<file path="src/rtl/fir_pkg.sv">
// Shared definitions for the FIR tap MAC engine: default sizes, FSM encoding
// and the accumulator-to-output saturation helper.
package fir_pkg;

   localparam int NTAPS_D  = 16;
   localparam int DW_D     = 8;
   localparam int ACCW_D   = 24;
   localparam int OUTW_D   = 16;
   localparam int OSHIFT_D = 0;

   typedef enum logic [1:0] {
      ST_IDLE = 2'd0,
      ST_MAC  = 2'd1,
      ST_OUT  = 2'd2
   } fir_state_t;

   // Arithmetic shift (floor toward -inf) then clamp into the signed output range.
   function automatic logic signed [OUTW_D-1:0] sat_acc(input logic signed [ACCW_D-1:0] acc,
                                                        input int unsigned oshift);
      logic signed [ACCW_D-1:0] s;
      logic signed [ACCW_D-1:0] smax;
      logic signed [ACCW_D-1:0] smin;
      smax = {{(ACCW_D-OUTW_D+1){1'b0}}, {(OUTW_D-1){1'b1}}};
      smin = {{(ACCW_D-OUTW_D+1){1'b1}}, {(OUTW_D-1){1'b0}}};
      s    = acc >>> oshift;
      if (s > smax) begin
         return smax[OUTW_D-1:0];
      end else if (s < smin) begin
         return smin[OUTW_D-1:0];
      end else begin
         return s[OUTW_D-1:0];
      end
   endfunction

endpackage

</file>
<file path="src/rtl/fir_coef_bank.sv">
// Coefficient register file: written only while the engine is idle so a filter
// pass always sees one consistent coefficient set; read combinationally.
module fir_coef_bank
   import fir_pkg::*;
#(
   parameter int NTAPS = NTAPS_D,
   parameter int DW    = DW_D
) (
   input  logic                       clk,
   input  logic                       rst_n,
   input  logic                       i_idle,
   input  logic                       i_we,
   input  logic [$clog2(NTAPS)-1:0]   i_wr_addr,
   input  logic signed [DW-1:0]       i_wr_data,
   input  logic [$clog2(NTAPS)-1:0]   i_rd_addr,
   output logic signed [DW-1:0]       o_rd_data
);

   logic signed [DW-1:0] r_coef [NTAPS];

   // Coefficient storage with idle-gated write port
   always_ff @(posedge clk or negedge rst_n) begin
      if (!rst_n) begin
         for (int i = 0; i < NTAPS; i++) begin
            r_coef[i] <= {DW{1'b0}};
         end
      end else if (i_idle && i_we) begin
         r_coef[i_wr_addr] <= i_wr_data;
      end
   end

   assign o_rd_data = r_coef[i_rd_addr];

endmodule

</file>
<file path="src/rtl/signedApproxMult.sv">
// Approximate 8x8 signed multiplier: each operand magnitude keeps only its four
// most significant bits, so products of operands below 16 in magnitude are exact.
module signedApproxMult (
   input  logic signed [7:0]  i_a,
   input  logic signed [7:0]  i_b,
   output logic signed [15:0] o_p
);

   function automatic logic [7:0] keep_msb4(input logic [7:0] m);
      logic [7:0] r;
      if (m[7]) begin
         r = m & 8'hF0;
      end else if (m[6]) begin
         r = m & 8'hF8;
      end else if (m[5]) begin
         r = m & 8'hFC;
      end else if (m[4]) begin
         r = m & 8'hFE;
      end else begin
         r = m;
      end
      return r;
   endfunction

   logic [7:0]  w_ma;
   logic [7:0]  w_mb;
   logic [15:0] w_mag;
   logic        w_neg;

   assign w_ma  = i_a[7] ? (8'd0 - $unsigned(i_a)) : $unsigned(i_a);
   assign w_mb  = i_b[7] ? (8'd0 - $unsigned(i_b)) : $unsigned(i_b);
   assign w_neg = i_a[7] ^ i_b[7];
   assign w_mag = {8'd0, keep_msb4(w_ma)} * {8'd0, keep_msb4(w_mb)};
   assign o_p   = w_neg ? $signed(16'd0 - w_mag) : $signed(w_mag);

endmodule

</file>
<file path="src/rtl/fir_tap_mac_engine.sv">
// Time-multiplexed FIR engine: one sample in, NTAPS MAC cycles through a single
// approximate multiplier, one saturated output out per sample.
module fir_tap_mac_engine
   import fir_pkg::*;
#(
   parameter int NTAPS  = NTAPS_D,
   parameter int DW     = DW_D,
   parameter int ACCW   = ACCW_D,
   parameter int OUTW   = OUTW_D,
   parameter int OSHIFT = OSHIFT_D
) (
   input  logic                       clk,
   input  logic                       rst_n,
   input  logic                       in_valid,
   output logic                       in_ready,
   input  logic signed [DW-1:0]       in_data,
   input  logic                       coef_we,
   input  logic [$clog2(NTAPS)-1:0]   coef_addr,
   input  logic signed [DW-1:0]       coef_data,
   output logic                       out_valid,
   input  logic                       out_ready,
   output logic signed [OUTW-1:0]     out_data,
   output logic                       busy
);

   localparam int AW = $clog2(NTAPS);
   localparam logic [AW-1:0] LAST_K = AW'(NTAPS - 1);

   fir_state_t            r_state;
   fir_state_t            w_state_nxt;
   logic signed [DW-1:0]  r_dly [NTAPS];
   logic [AW-1:0]         r_k;
   logic signed [ACCW-1:0] r_acc;
   logic signed [ACCW-1:0] w_acc_nxt;
   logic signed [2*DW-1:0] w_prod;
   logic signed [DW-1:0]  w_coef;
   logic                  r_in_ready;
   logic                  r_out_valid;
   logic                  r_busy;
   logic signed [OUTW-1:0] r_out_data;
   logic                  w_accept;
   logic                  w_last;

   assign w_accept  = in_valid & r_in_ready & (r_state == ST_IDLE);
   assign w_last    = (r_k == LAST_K);
   assign w_acc_nxt = r_acc + {{(ACCW-2*DW){w_prod[2*DW-1]}}, w_prod};

   fir_coef_bank #(.NTAPS(NTAPS), .DW(DW)) u_coef_bank (
      .clk       (clk),
      .rst_n     (rst_n),
      .i_idle    (r_state == ST_IDLE),
      .i_we      (coef_we),
      .i_wr_addr (coef_addr),
      .i_wr_data (coef_data),
      .i_rd_addr (r_k),
      .o_rd_data (w_coef)
   );

   signedApproxMult u_mult (
      .i_a (r_dly[r_k]),
      .i_b (w_coef),
      .o_p (w_prod)
   );

   // Next-state decode for the IDLE -> MAC -> OUT -> IDLE sequence
   always_comb begin
      w_state_nxt = r_state;
      case (r_state)
         ST_IDLE: begin
            if (w_accept) w_state_nxt = ST_MAC;
            else          w_state_nxt = ST_IDLE;
         end
         ST_MAC: begin
            if (w_last) w_state_nxt = ST_OUT;
            else        w_state_nxt = ST_MAC;
         end
         ST_OUT: begin
            if (out_ready) w_state_nxt = ST_IDLE;
            else           w_state_nxt = ST_OUT;
         end
         default: w_state_nxt = ST_IDLE;
      endcase
   end

   // State register and registered handshake/status outputs
   always_ff @(posedge clk or negedge rst_n) begin
      if (!rst_n) begin
         r_state     <= ST_IDLE;
         r_in_ready  <= 1'b0;
         r_out_valid <= 1'b0;
         r_busy      <= 1'b0;
      end else begin
         r_state     <= w_state_nxt;
         r_in_ready  <= (w_state_nxt == ST_IDLE);
         r_out_valid <= (w_state_nxt == ST_OUT);
         r_busy      <= (w_state_nxt != ST_IDLE);
      end
   end

   // Delay line, tap counter, accumulator and output register
   always_ff @(posedge clk or negedge rst_n) begin
      if (!rst_n) begin
         for (int i = 0; i < NTAPS; i++) begin
            r_dly[i] <= {DW{1'b0}};
         end
         r_k        <= {AW{1'b0}};
         r_acc      <= {ACCW{1'b0}};
         r_out_data <= {OUTW{1'b0}};
      end else begin
         case (r_state)
            ST_IDLE: begin
               if (w_accept) begin
                  r_dly[0] <= in_data;
                  for (int i = 1; i < NTAPS; i++) begin
                     r_dly[i] <= r_dly[i-1];
                  end
                  r_acc <= {ACCW{1'b0}};
                  r_k   <= {AW{1'b0}};
               end
            end
            ST_MAC: begin
               r_acc <= w_acc_nxt;
               r_k   <= r_k + {{(AW-1){1'b0}}, 1'b1};
               // Saturate from the final sum directly so OUT starts the next cycle
               if (w_last) r_out_data <= sat_acc(w_acc_nxt, OSHIFT);
            end
            default: begin
               r_k <= r_k;
            end
         endcase
      end
   end

   assign in_ready  = r_in_ready;
   assign out_valid = r_out_valid;
   assign out_data  = r_out_data;
   assign busy      = r_busy;

endmodule
</file>
<file path="config.mk">
export PLATFORM = ihp-sg13g2
export DESIGN_NAME = fir_tap_mac_engine
export DESIGN_NICKNAME = d
export VERILOG_FILES = /design/src/rtl/fir_pkg.sv /design/src/rtl/fir_coef_bank.sv /design/src/rtl/signedApproxMult.sv /design/src/rtl/fir_tap_mac_engine.sv
export SDC_FILE = /design/constraint.sdc
export NUM_CORES = 1
export LEC_CHECK = 0
export BUFFER_PORTS_ARGS = -buffer_cell sg13g2_buf_4
export CAP_MARGIN = 30
export CORE_MARGIN = 30
export CORE_UTILIZATION = 63
export CTS_CLUSTER_DIAMETER = 150
export DETAILED_ROUTE_END_ITERATION = 10
export GPL_TIMING_DRIVEN = 0
export PLACE_DENSITY = 0.86
export SLEW_MARGIN = 40
export SYNTH_ARGS = -nofsm -noshare
export SYNTH_HDL_FRONTEND = slang
export SYNTH_SLANG_ARGS = --single-unit
</file>
<file path="constraint.sdc">
create_clock -name clk -period 5.77 [get_ports clk]
set_input_delay 0.2885 -clock clk [delete_from_list [all_inputs] [get_ports clk]]
set_output_delay 0.2885 -clock clk [all_outputs]
set_load 0.01 [all_outputs]
</file>
# Yosys cells after proc, flatten, opt, wreduce, memory -nomap -nowiden
# Cells that the tools add are included.
# word_totals
regBits	305
input_bits	25
out_inout_bits	19
# classes
n_addsub	5
n_mul	1
order_cmp	5
n_eq_ne	5
muxes	30
bitwise_logic	5
reduce_logical	9
# op_table
op	n
128-bit bitwise mux	1
8-bit two-way mux	11
8-bit binary-select mux with 4-bit select	2
16-bit two-way mux	3
24-bit case mux with 2 select lines	1
8-bit demux with 4-bit select	1
24-bit adder	1
24-bit by 16-bit > comparator with 1-bit output, second input constant	1
24-bit by 16-bit less-than comparator with 1-bit output, second input constant	1
24-bit two-way mux	1
8-bit by 8-bit multiplier with 16-bit output	1
1-bit by 16-bit subtractor with 16-bit output, first input constant	1
1-bit by 8-bit subtractor with 8-bit output, first input constant	2
5-bit >= comparator, second input constant	2
5-bit two-way mux	2
4-bit NOT with 5-bit output	2
4-bit case mux with 2 select lines	1
7-bit two-way mux	1
6-bit two-way mux	1
2-bit case mux with 3 select lines	1
2-bit AND reduction	3
5-bit by 1-bit less-than comparator with 1-bit output, second input constant	1
4-bit by 1-bit adder with 4-bit output, second input constant	1
2-bit == test, second input constant	2
11 further kinds	16

# Longest topological paths before layout
# Gate-level depths: netlist (run 1).
# depth
depth_word	17
depth_mapped	47
mapped_depth_nobuf	31

# Hierarchy
# Synthesis (run 1) repeated with hierarchy kept, for this count alone.
# unflattened
hier_cells	1763
hier_area_um2	33626.3
# by_module_without_submodules
module	n_inst	cells_per_inst	area_each_um2	seq_area_each_um2
fir_tap_mac_engine	1	798	16877.3	8622.0
fir_coef_bank	1	386	10827.7	6270.6
signedApproxMult	1	579	5921.3	0.0

# Worst setup path before layout (run 1)
# OpenSTA, ideal clock, no wires.
# synth_timing
kind	register -> register
startpoint	register r_k[0]
endpoint	register r_out_data[4] (netlist: out_data[4])
setup_ns	0.128
t_arrival_ns	4.983
t_required_ns	5.642
path_slack_ns	0.660
path_stages_with_launch	44
n_path_buf	12
period_less_slack_ns	5.110
cell_sequence	dfrbpq_1 -> buf_16 -> buf_16 -> buf_16 -> mux4_1 -> a22oi_1 -> buf_4 -> and2_1 -> buf_4 -> buf_4 -> nand3_1 -> o21ai_1 -> buf_4 -> o21ai_1 -> xnor2_1 -> a22oi_1 -> buf_2 -> nor2_2 -> [8 not listed] -> buf_4 -> nand3_1 -> a221oi_1 -> o21ai_1 -> a21o_1 -> a21o_1 -> a21oi_2 -> nor2_1 -> buf_4 -> or4_1 -> o21ai_1 -> xor2_1 -> nand4_1 -> o21ai_1 -> buf_8 -> buf_16 -> nand2_2 -> a22oi_1
# synth_via
elab_chain_len	17
# synth_lines
element	line_no	rtl
start, declared	fir_tap_mac_engine.sv:32	logic [AW-1:0] r_k;
start signal, assigned	fir_tap_mac_engine.sv:106	r_k <= {AW{1'b0}};
start signal, assigned	fir_tap_mac_engine.sv:118	r_k <= {AW{1'b0}};
start signal, assigned	fir_tap_mac_engine.sv:123	r_k <= r_k + {{(AW-1){1'b0}}, 1'b1};
4-bit NOT with 5-bit output (implied by the code)	fir_coef_bank.sv:32, fir_tap_mac_engine.sv:60	
8-bit binary-select mux with 4-bit select, on equally long branches	fir_tap_mac_engine.sv:60, fir_coef_bank.sv:32	
8-bit two-way mux, on equally long branches (2 in a row)	fir_tap_mac_engine.sv:60, fir_coef_bank.sv:32	
1-bit by 8-bit subtractor with 8-bit output, on equally long branches	signedApproxMult.sv:30, signedApproxMult.sv:31	
8-bit two-way mux, on equally long branches	signedApproxMult.sv:30, signedApproxMult.sv:31	
5-bit two-way mux	signedApproxMult.sv:17	end else if (m[4]) begin
6-bit two-way mux / 8-bit two-way mux (equally long branches)	signedApproxMult.sv:15	end else if (m[5]) begin
7-bit two-way mux / 8-bit two-way mux (equally long branches)	signedApproxMult.sv:13	end else if (m[6]) begin
8-bit two-way mux	signedApproxMult.sv:11	if (m[7]) begin
8-bit by 8-bit multiplier with 16-bit output	signedApproxMult.sv:33	assign w_mag = {8'd0, keep_msb4(w_ma)} * {8'd0, keep_msb4(w_mb)};
1-bit by 16-bit subtractor with 16-bit output	signedApproxMult.sv:34	assign o_p = w_neg ? $signed(16'd0 - w_mag) : $signed(w_mag);
16-bit two-way mux	signedApproxMult.sv:34	
24-bit adder	fir_tap_mac_engine.sv:46	assign w_acc_nxt = r_acc + {{(ACCW-2*DW){w_prod[2*DW-1]}}, w_prod};
24-bit by 16-bit less-than comparator with 1-bit output	fir_pkg.sv:28	end else if (s < smin) begin
16-bit two-way mux	fir_pkg.sv:28	
16-bit two-way mux	fir_pkg.sv:26	if (s > smax) begin
end signal, assigned	fir_tap_mac_engine.sv:108	r_out_data <= {OUTW{1'b0}};
end signal, assigned	fir_tap_mac_engine.sv:125	if (w_last) r_out_data <= sat_acc(w_acc_nxt, OSHIFT);
end, declared	fir_tap_mac_engine.sv:40	logic signed [OUTW-1:0] r_out_data;
# Parallel ways exist; a longest one is shown, timed or not. The select of a mux whose other input is x is not followed.
# A chain may end at the register's enable or synchronous reset.

# Worst setup path after layout (run 1)
# layout_timing
startpoint	register r_k[0]
endpoint	register r_out_data[6] (netlist: out_data[6])
# Same word-level chain as after synthesis.

==> summary.txt, run 1 <==
Critical path
  • Startpoint Class: register
  • Crit path required time: slightly below 6 ns
  • Crit Reg-Reg Startpoint: r_k[0]
  • Critical Path Fanout Max: 8
  • CP dominant cell by count: buf_1
  • Reg2Reg Setup Slack: -0.54 ns
  • CP max stage cell: mux4_1
  • FF-to-FF End: out_data[6]
  • Critical path class: register to register
  • Reg2Reg Depth: 52
  • Data arrival, critical path: 6.49 ns
  • Setup crit end kind: register
  • Max incr delay on CP: 0.30 ns

STA
  • Setup violations, final: 19
  • RSZ-0062 raised after global routing: true
  • Worst slew margin: 0.838
  • Final Hold Viols: 0
  • Fin crit period: 6.31 ns
  • Fin Clk Skew: 0.0108 ns
  • Worst Slack Setup Final: -0.540 ns
  • Post-route setup TNS: -8.44 ns
  • Tcrit/Tclk final: 1.09
  • Worst Max-Slew Pin Slew: approximately 0.4 ns
  • Max-fanout violation count: 0
  • FMAX: about 0.16 GHz
  • Fin. max-slew vios: 0

Floorplanning
  • Core Area: 55000 sq um
  • DIE HEIGHT: ~300 microns
  • Initial Utilization: 0.634
  • Ports: 44
  • Full die area: 87200 sq um
  • Row count: a little over 60
  • Die width: between 200 and 300 microns
  • Tap Count: 0

Placement
  • DP HPWL: approximately 56 mm
  • Placed cells: 2030
  • IO Port Bufs: 31
  • Routability cong.: just under 0.5

Clock network
  • Clock tree from TritonCTS: built
  • Root Driver: buf_8
  • Clock Latency Late Sink: 0.31 ns
  • Hold buffer count at CTS: 0
  • CTS sink cnt: roughly 300
  • Clock buffer depth: 3
  • Worst-path clk slew: 0.03 ns
  • CTS buffer count: 47
  • H-tree depth: 3

Run status
  • Failing checks: setup timing
  • Status: finished with violations

Synth
  • Yosys Warn Count: 1
  • Post-synthesis cell area: 34900 sq um
  • Post-Syn Area per Cell: 18.7 sq um
  • Seq/Total Area, Yosys: 0.427
  • Synth Register Bits: between 300 and 400
  • Main synth FF type: dfrbpq_1
  • Syn nets: 1890
  • Synth Instances: ~1900
  • Synth cell types: 39

Global routing
  • First-pass GRT wire length: 125 mm
  • Initial antenna violation count: 0
  • Gr ovfl total: 0
  • Vias in the first global route: ~16000
  • GRT Resource Usage Total: 0.119
  • Largest net degree at the start of global routing: 9

Hold path
  • Hold crit path type: input pin to register
  • Worst hold endpoint: r_dly[127]
  • Hold path cells: 2
  • Hold wc startpoint: in_data[7]

Routing
  • Final WL: about 83 mm
  • Avg WL per Cell: between 30 and 40 microns
  • Drt pass-1 iters: 5
  • Post-route ant nets: 0
  • Via count: approximately 17000
  • Iteration-0 DRC Markers: approximately 1500
  • DRC Markers: 0
  • Via/cell ratio: between 7 and 8

Finish
  • Diode count: 0
  • Fin nets: between 2000 and 2500
  • Area Growth Syn to Fin: 16.8%
  • Commonest non-fill, non-tap cell in the layout: buf_1
  • Share of cells above drive strength 1: 0.152
  • Most frequent cells in the layout: buf_1, dfrbpq_1, mux2_1, nand2_1
  • Post-Layout Cell Count: about 2300

Run
  • Max-cap violations: 0
## flip-flops by register name, summed over array words and instances (netlist names)
| name | count |
|---|---|
| busy | 1 |
| in_ready | 1 |
| out_data | 16 |
| out_valid | 1 |
| r_acc | 24 |
| r_dly | 128 |
| r_k | 4 |
| r_state | 1 |
| u_coef_bank.r_coef | 128 |
## critical path, delay by kind of cell (launching register included)
| kind | cells | cell delay (ns) |
|---|---|---|
| buffers and inverters | 22 | 2.22 |
| AO/OA/AOI/OAI | 15 | 1.84 |
| AND/OR/NAND/NOR | 11 | 1.16 |
| XOR/XNOR | 3 | 0.42 |
| multiplexers | 1 | 0.30 |
| flip-flops | 1 | 0.26 |
## cell type report
| type | instances | area, sq um |
|---|---|---|
| Buffer | 222 | 2690 |
| Clock buffer | 49 | 2030 |
| Timing Repair Buffer | 347 | 3620 |
| Inverter | 45 | 247 |
| Multi-Input combinational cell | 1285 | 17300 |
| Sequential cell | 304 | 14900 |
| Fill cell | 2023 | 14200 |
## synthesized netlist by cell type, types with 21 or more instances
cell,instances,share of area
nand2_1,148,0.031
a21oi_1,63,0.016
mux4_1,63,0.069
nand4_1,26,0.0081
inv_1,45,0.0070
dfrbpq_1,304,0.43
nand3_1,62,0.016
and2_1,41,0.011
xor2_1,28,0.012
buf_1,113,0.024
xnor2_1,82,0.034
nand2b_1,21,0.0055
buf_2,54,0.014
mux2_1,283,0.15
buf_4,40,0.017
a21o_1,41,0.015
a22oi_1,63,0.020
a221oi_1,30,0.012
nor3_1,42,0.011
nor2_1,78,0.016
o21ai_1,82,0.021
## what timing repair did
action,in CTS,in global routing
setup buffers,165,57
endpoints found under the setup margin,32,26
endpoints found under the hold margin,0,0
resized for setup,145,36
pin swaps,82,73
gates cloned,0,0
## stage by stage
stage | worst slack [ns] | utilization | hold WS, ns | cell area [sq um]
detailed placement | -2.29 | 0.660 | 0.293 | 36300
CTS | -0.217 | 0.736 | 0.142 | 40500
floorplan | 0.660 | - | 0.270 | 34900
finish | -0.540 | 0.741 | 0.168 | 40800
global placement | -0.224 | 0.643 | 0.283 | 35300
global route | -0.876 | 0.741 | 0.137 | 40800
## kinds of logic (layout without fill, tap and decap cells)
family          Yosys count  in the layout  share of synthesized area
buf+inv                 276            663                     0.0830
mux                     346            346                      0.216
xor+xnor                110            110                     0.0458
simple gates            543            543                      0.141
flops                   304            304                      0.427
compound gates          286            286                     0.0876
## worst max path at each step
stage,start,end,slack (ns),depth (start not counted)
6_report,r_k[0],out_data[6],-0.54,52
5_1_grt,r_k[3],out_data[8],-0.88,50
4_1_cts,r_k[0],out_data[10],-0.22,51
3_5_place_dp,r_k[0],out_data[14],-2.29,46
3_3_place_gp,r_k[0],out_data[3],-0.22,40
2_1_floorplan,r_k[0],out_data[4],0.66,43
## metal layers
layer,track usage,up-vias,wire [microns]
Metal5,0,-,145
Metal4,0.00978,20,7400
Metal3,0.170,1065,33600
Metal2,0.313,8242,42000
Metal1,-,7703,-
Power of run 1 is not shown: default switching activity piles up to over one toggle a cycle in this logic, so the estimate is an artifact.
==> inputs of run 2 (changes only) <==
--- a/config.mk
+++ b/config.mk
@@ -7,8 +7,11 @@
 export LEC_CHECK = 0
 export BUFFER_PORTS_ARGS = -buffer_cell sg13g2_buf_4
 export CAP_MARGIN = 30
+export CELL_PAD_IN_SITES_DETAIL_PLACEMENT = 1
+export CELL_PAD_IN_SITES_GLOBAL_PLACEMENT = 1
 export CORE_MARGIN = 30
-export CORE_UTILIZATION = 63
+export CORE_UTILIZATION = 53
+export CTS_BUF_LIST = sg13g2_buf_8 sg13g2_buf_16
 export CTS_CLUSTER_DIAMETER = 150
 export DETAILED_ROUTE_END_ITERATION = 10
 export GPL_TIMING_DRIVEN = 0
==> summary.txt, run 2 (synthesized netlist as in run 1, its figures left out) <==
Global routing
  • Largest net degree at the start of global routing: 9
  • First-pass GRT wire length: 146 mm
  • Vias in the first global route: roughly 18000
  • Gr ovfl total: 0
  • Initial antenna violation count: 1
  • GRT Resource Usage Total: 0.127

Finish
  • Fin nets: roughly 2400
  • Share of cells above drive strength 1: 0.172
  • Area Growth Syn to Fin: 20.2%
  • Diode count: 0
  • FF/Latch Area: about 15000 sq um
  • Most frequent cells in the layout: buf_1, dfrbpq_1, mux2_1, nand2_1, buf_2
  • Area of the multi-input gates: between 15000 and 20000 sq um
  • Commonest non-fill, non-tap cell in the layout: buf_1
  • Regs by FF count: r_dly: 128 flops, u_coef_bank.r_coef: 128 flops, r_acc: 24 flops
  • Fill count: 3841

Critical path
  • Critical path class: register to register
  • Crit path required time: about 6.0 ns
  • Setup crit end kind: register
  • CP dominant cell by count: buf_16
  • Max incr delay on CP: about 0.28 ns
  • Startpoint Class: register
  • CP max stage cell: xor2_1
  • Critical Path Fanout Max: 8
  • Data arrival, critical path: 6.95 ns

Floorplanning
  • Die width: 317 microns
  • Tap Count: 0
  • Row count: 67
  • Full die area: 100000 sq um
  • Ports: 44
  • DIE HEIGHT: between 300 and 400 microns
  • Core Area: between 60000 and 70000 sq um
  • Initial Utilization: 0.538

Clock network
  • Worst-path clk slew: 0.03 ns
  • Clock Latency Late Sink: approximately 0.32 ns
  • Hold buffer count at CTS: 0
  • H-tree depth: 3
  • Clock tree from TritonCTS: built
  • CTS buffer count: 47
  • CTS sink cnt: about 300
  • Clock buffer depth: 3
  • Root Driver: buf_8

STA
  • Worst Slack Setup Final: -0.997 ns
  • Fin Clk Skew: around 0.014 ns
  • Max-fanout violation count: 0
  • RSZ-0062 raised after global routing: true
  • Setup violations, final: 26
  • Tcrit/Tclk final: 1.17
  • Fin crit period: just under 7 ns
  • Worst Max-Slew Pin Slew: approximately 0.44 ns
  • Fin. max-slew vios: 0
  • Worst slew margin: 0.825
  • Final Hold Viols: 0
  • FMAX: approximately 0.15 GHz
  • Worst hold margin: between 0.15 and 0.2 ns

Routing
  • Drt pass-1 iters: 5
  • Post-route ant nets: 0
  • WL Metal3: about 39 mm
  • WL Metal4: about 9.6 mm
  • Via/cell ratio: between 7 and 8
  • Iteration-0 DRC Markers: 1504
  • Final WL: approximately 100 mm
  • Length of routed wiring on Metal2: 53.2 mm
  • Avg WL per Cell: between 40 and 50 microns
  • DRC Markers: 0
  • Via count: 18088

Run
  • Max-cap violations: 0

Placement
  • IO Port Bufs: 31
  • DP HPWL: slightly above 60 mm
  • Routability cong.: just under 0.5

Run status
  • Failing checks: setup timing
  • Status: finished with violations

Hold path
  • Hold crit path type: input pin to register
## run 2: cell types whose count changed in the layout (fill, tap and decap cells not counted), sizes merged
cell / change
buf: +93
## run 2: layer usage
layer   global-route usage  vias up  share of wire
Metal5                   0        -         0.0018
Metal2               0.334     9117           0.52
Metal3               0.175     1077           0.38
Metal1                   -     7871              -
Metal4              0.0199       23          0.094
## run 2: layout make-up
cell class	instances	share of cell area
Buffer	220	0.0660
Clock buffer	49	0.0483
Inverter	45	0.00588
Multi-Input combinational cell	1285	0.416
Sequential cell	304	0.355
Timing Repair Buffer	442	0.108
## run 2: repair_timing
action,in CTS,in global routing
endpoints found under the setup margin,33,30
resized for setup,164,94
setup buffers,222,131
pin swaps,108,113
## run 2: path summary, 6_finish.rpt
| check | startpoint | end | slack, ns | cells past startpoint |
|---|---|---|---|---|
| hold reg to reg | r_acc[4] | r_acc[4] | 0.30 | 2 |
| setup reg to reg | r_k[0] | out_data[6] | -1.0 | 49 |
| max in group asynchronous | rst_n | u_coef_bank.r_coef[61] | 4.20 | 6 |
| setup / recovery | r_k[0] | out_data[6] | -1.0 | 49 |
| hold / removal | in_data[0] | r_dly[120] | 0.16 | 2 |
| min in group asynchronous | rst_n | u_coef_bank.r_coef[2] | 0.54 | 2 |
## run 2: per-stage QoR
stage / TNS, ns / cells / area [sq um] / utilization / setup WS (ns)
2_1_floorplan: 0 / 1865 / 34900 / - / 0.660
3_3_place_gp: -4.83 / 1896 / 35300 / 0.545 / -0.333
3_5_place_dp: -58.75 / 2028 / 36300 / 0.559 / -2.54
4_1_cts: -3.59 / 2288 / 40900 / 0.631 / -0.239
5_1_grt: -25.66 / 2345 / 41900 / 0.646 / -1.35
6_report: -17.27 / 2345 / 41900 / 0.646 / -0.997
## run 2: worst max-delay path: cells and delay by family, from the launching register on
family | cells | cell delay, ns
compound gates | 12 | 1.56
xor+xnor | 7 | 1.44
buf+inv | 20 | 1.94
flops | 1 | 0.19
mux | 1 | 0.27
simple gates | 9 | 1.18
Power of run 2 is left out for the same reason.
==> inputs of run 3 (changes only) <==
--- a/config.mk
+++ b/config.mk
@@ -15,7 +15,7 @@
 export CTS_CLUSTER_DIAMETER = 150
 export DETAILED_ROUTE_END_ITERATION = 10
 export GPL_TIMING_DRIVEN = 0
-export PLACE_DENSITY = 0.86
+export PLACE_DENSITY = 0.8
 export SLEW_MARGIN = 40
 export SYNTH_ARGS = -nofsm -noshare
 export SYNTH_HDL_FRONTEND = slang
==> summary.txt, run 3 (synthesized netlist as in run 1, its figures left out) <==
Global routing
  • First-pass GRT wire length: around 140 mm
  • GR Layer Usage Metal4: 0.0111
  • Top Usage Layer GRT: Metal2
  • GRT Resource Usage Total: 0.118
  • Metal3 Usage GRT: 0.165
  • Gr ovfl total: 0
  • Largest net degree at the start of global routing: 9
  • Vias in the first global route: 17217
  • Initial antenna violation count: 0
  • Metal2 Use GR: 0.310

STA
  • RSZ-0062 raised after global routing: true
  • Worst slew margin: 0.774
  • Tcrit/Tclk final: 1.10
  • Setup violations, final: 18
  • Fin Clk Skew: 0.00892 ns
  • Fin crit period: ~6.4 ns
  • Post-route setup TNS: -9.28 ns
  • Worst Max-Slew Pin Slew: roughly 0.57 ns
  • Fin. max-slew vios: 0
  • Worst Slack Setup Final: -0.593 ns
  • Final Hold Viols: 0
  • Max-fanout violation count: 0
  • FMAX: ~0.16 GHz

Floorplanning
  • Full die area: 100000 sq um
  • Row count: 67
  • Tap Count: 0
  • Die width: approximately 320 microns
  • DIE HEIGHT: 317 microns
  • Initial Utilization: 0.538
  • Ports: 44
  • Core Area: around 65000 sq um

Clock network
  • Clock tree from TritonCTS: built
  • H-tree depth: 3
  • CTS buffer count: 47
  • Clock buffer depth: 3
  • Clock Latency Late Sink: between 0.3 and 0.4 ns
  • Worst-path clk slew: roughly 0.030 ns
  • Root Driver: buf_8
  • CTS sink cnt: ~300

Finish
  • Fin nets: about 2300
  • Post-Layout Cell Count: approximately 2300
  • Regs by FF count: r_dly: 128 flops, u_coef_bank.r_coef: 128 flops, r_acc: 24 flops
  • FF/Latch Area: 14900 sq um
  • Share of cells above drive strength 1: 0.168
  • Commonest non-fill, non-tap cell in the layout: buf_1
  • Fill count: between 3000 and 4000
  • Most frequent cells in the layout: buf_1, dfrbpq_1, mux2_1, nand2_1, buf_2
  • Area Growth Syn to Fin: 18.8%
  • Area of the multi-input gates: around 17000 sq um
  • Diode count: 0

Placement
  • Placed cells: ~2000
  • Routability cong.: a little under 0.5
  • Dpl ws: -2.34 ns
  • IO Port Bufs: 31
  • DP HPWL: approximately 60 mm

Critical path
  • Crit path required time: around 6.0 ns
  • Setup crit end kind: register
  • CP dominant cell by count: buf_16
  • Max incr delay on CP: about 0.29 ns
  • Data arrival, critical path: 6.55 ns
  • CP max stage cell: mux4_1
  • Critical Path Fanout Max: 8
  • Startpoint Class: register
  • Critical path class: register to register

Routing
  • Via count: 16755
  • WL Metal3: about 36 mm
  • Length of routed wiring on Metal2: 49.8 mm
  • Iteration-0 DRC Markers: between 1000 and 1500
  • WL Metal4: 4.65 mm
  • Drt pass-1 iters: 5
  • DRC Markers: 0
  • Via/cell ratio: about 7.3
  • Final WL: ~90 mm
  • Post-route ant nets: 0
  • Avg WL per Cell: ~40 microns

Run status
  • Failing checks: setup timing
  • Status: finished with violations

Run
  • Max-cap violations: 0

Hold path
  • Hold crit path type: input pin to register
run 3: cell types whose count changed in the layout (fill, tap and decap cells not counted), sizes merged:
cell / previous run / this run
buf: 711 / 665
run 3: area by class of cell:
type | instances | share of cell area
Clock buffer | 49 | 0.0489
Inverter | 45 | 0.00591
Timing Repair Buffer | 395 | 0.0982
Buffer | 221 | 0.0675
Sequential cell | 304 | 0.359
Multi-Input combinational cell | 1285 | 0.420
run 3: timing repair:
item | CTS | global route
pin swaps | 104 | 81
resized for setup | 165 | 48
setup buffers | 208 | 74
setup endpoints to repair | 33 | 28
hold buffers | 0 | 0
run 3: per-stage QoR:
step	hold slack [ns]	utilization	cell area (sq um)
after detailed placement	0.293	0.559	36300
after global placement	0.285	0.545	35300
after global routing	0.111	0.638	41400
after CTS	0.124	0.632	41000
final	0.160	0.638	41400
after floorplan	0.270	-	34900
run 3: final timing paths:
kind	from	end	slack, ns	depth (start not counted)
worst max register to register	r_k[0]	out_data[8]	-0.59	54
worst min-delay path	in_data[3]	r_dly[123]	0.16	2
min in group asynchronous	rst_n	u_coef_bank.r_coef[6]	0.44	2
max in group asynchronous	rst_n	r_k[0]	4.20	6
worst max-delay path	r_k[0]	out_data[8]	-0.59	54
worst min register to register	out_data[5]	out_data[5]	0.30	2
run 3: per-layer routing:
| layer | vias to the layer above | part of all wire |
|---|---|---|
| Metal1 | 7786 | - |
| Metal2 | 8361 | 0.55 |
| Metal3 | 592 | 0.40 |
| Metal4 | 16 | 0.051 |
| Metal5 | - | 0.0022 |
run 3: worst max-delay path: cells and delay by family (launching register included):
| kind | cells | cell delay, ns |
|---|---|---|
| buf+inv | 23 | 2.17 |
| compound gates | 15 | 1.59 |
| simple gates | 12 | 1.45 |
| xor+xnor | 3 | 0.48 |
| mux | 1 | 0.29 |
| flops | 1 | 0.20 |
Power of run 3 is left out for the same reason.
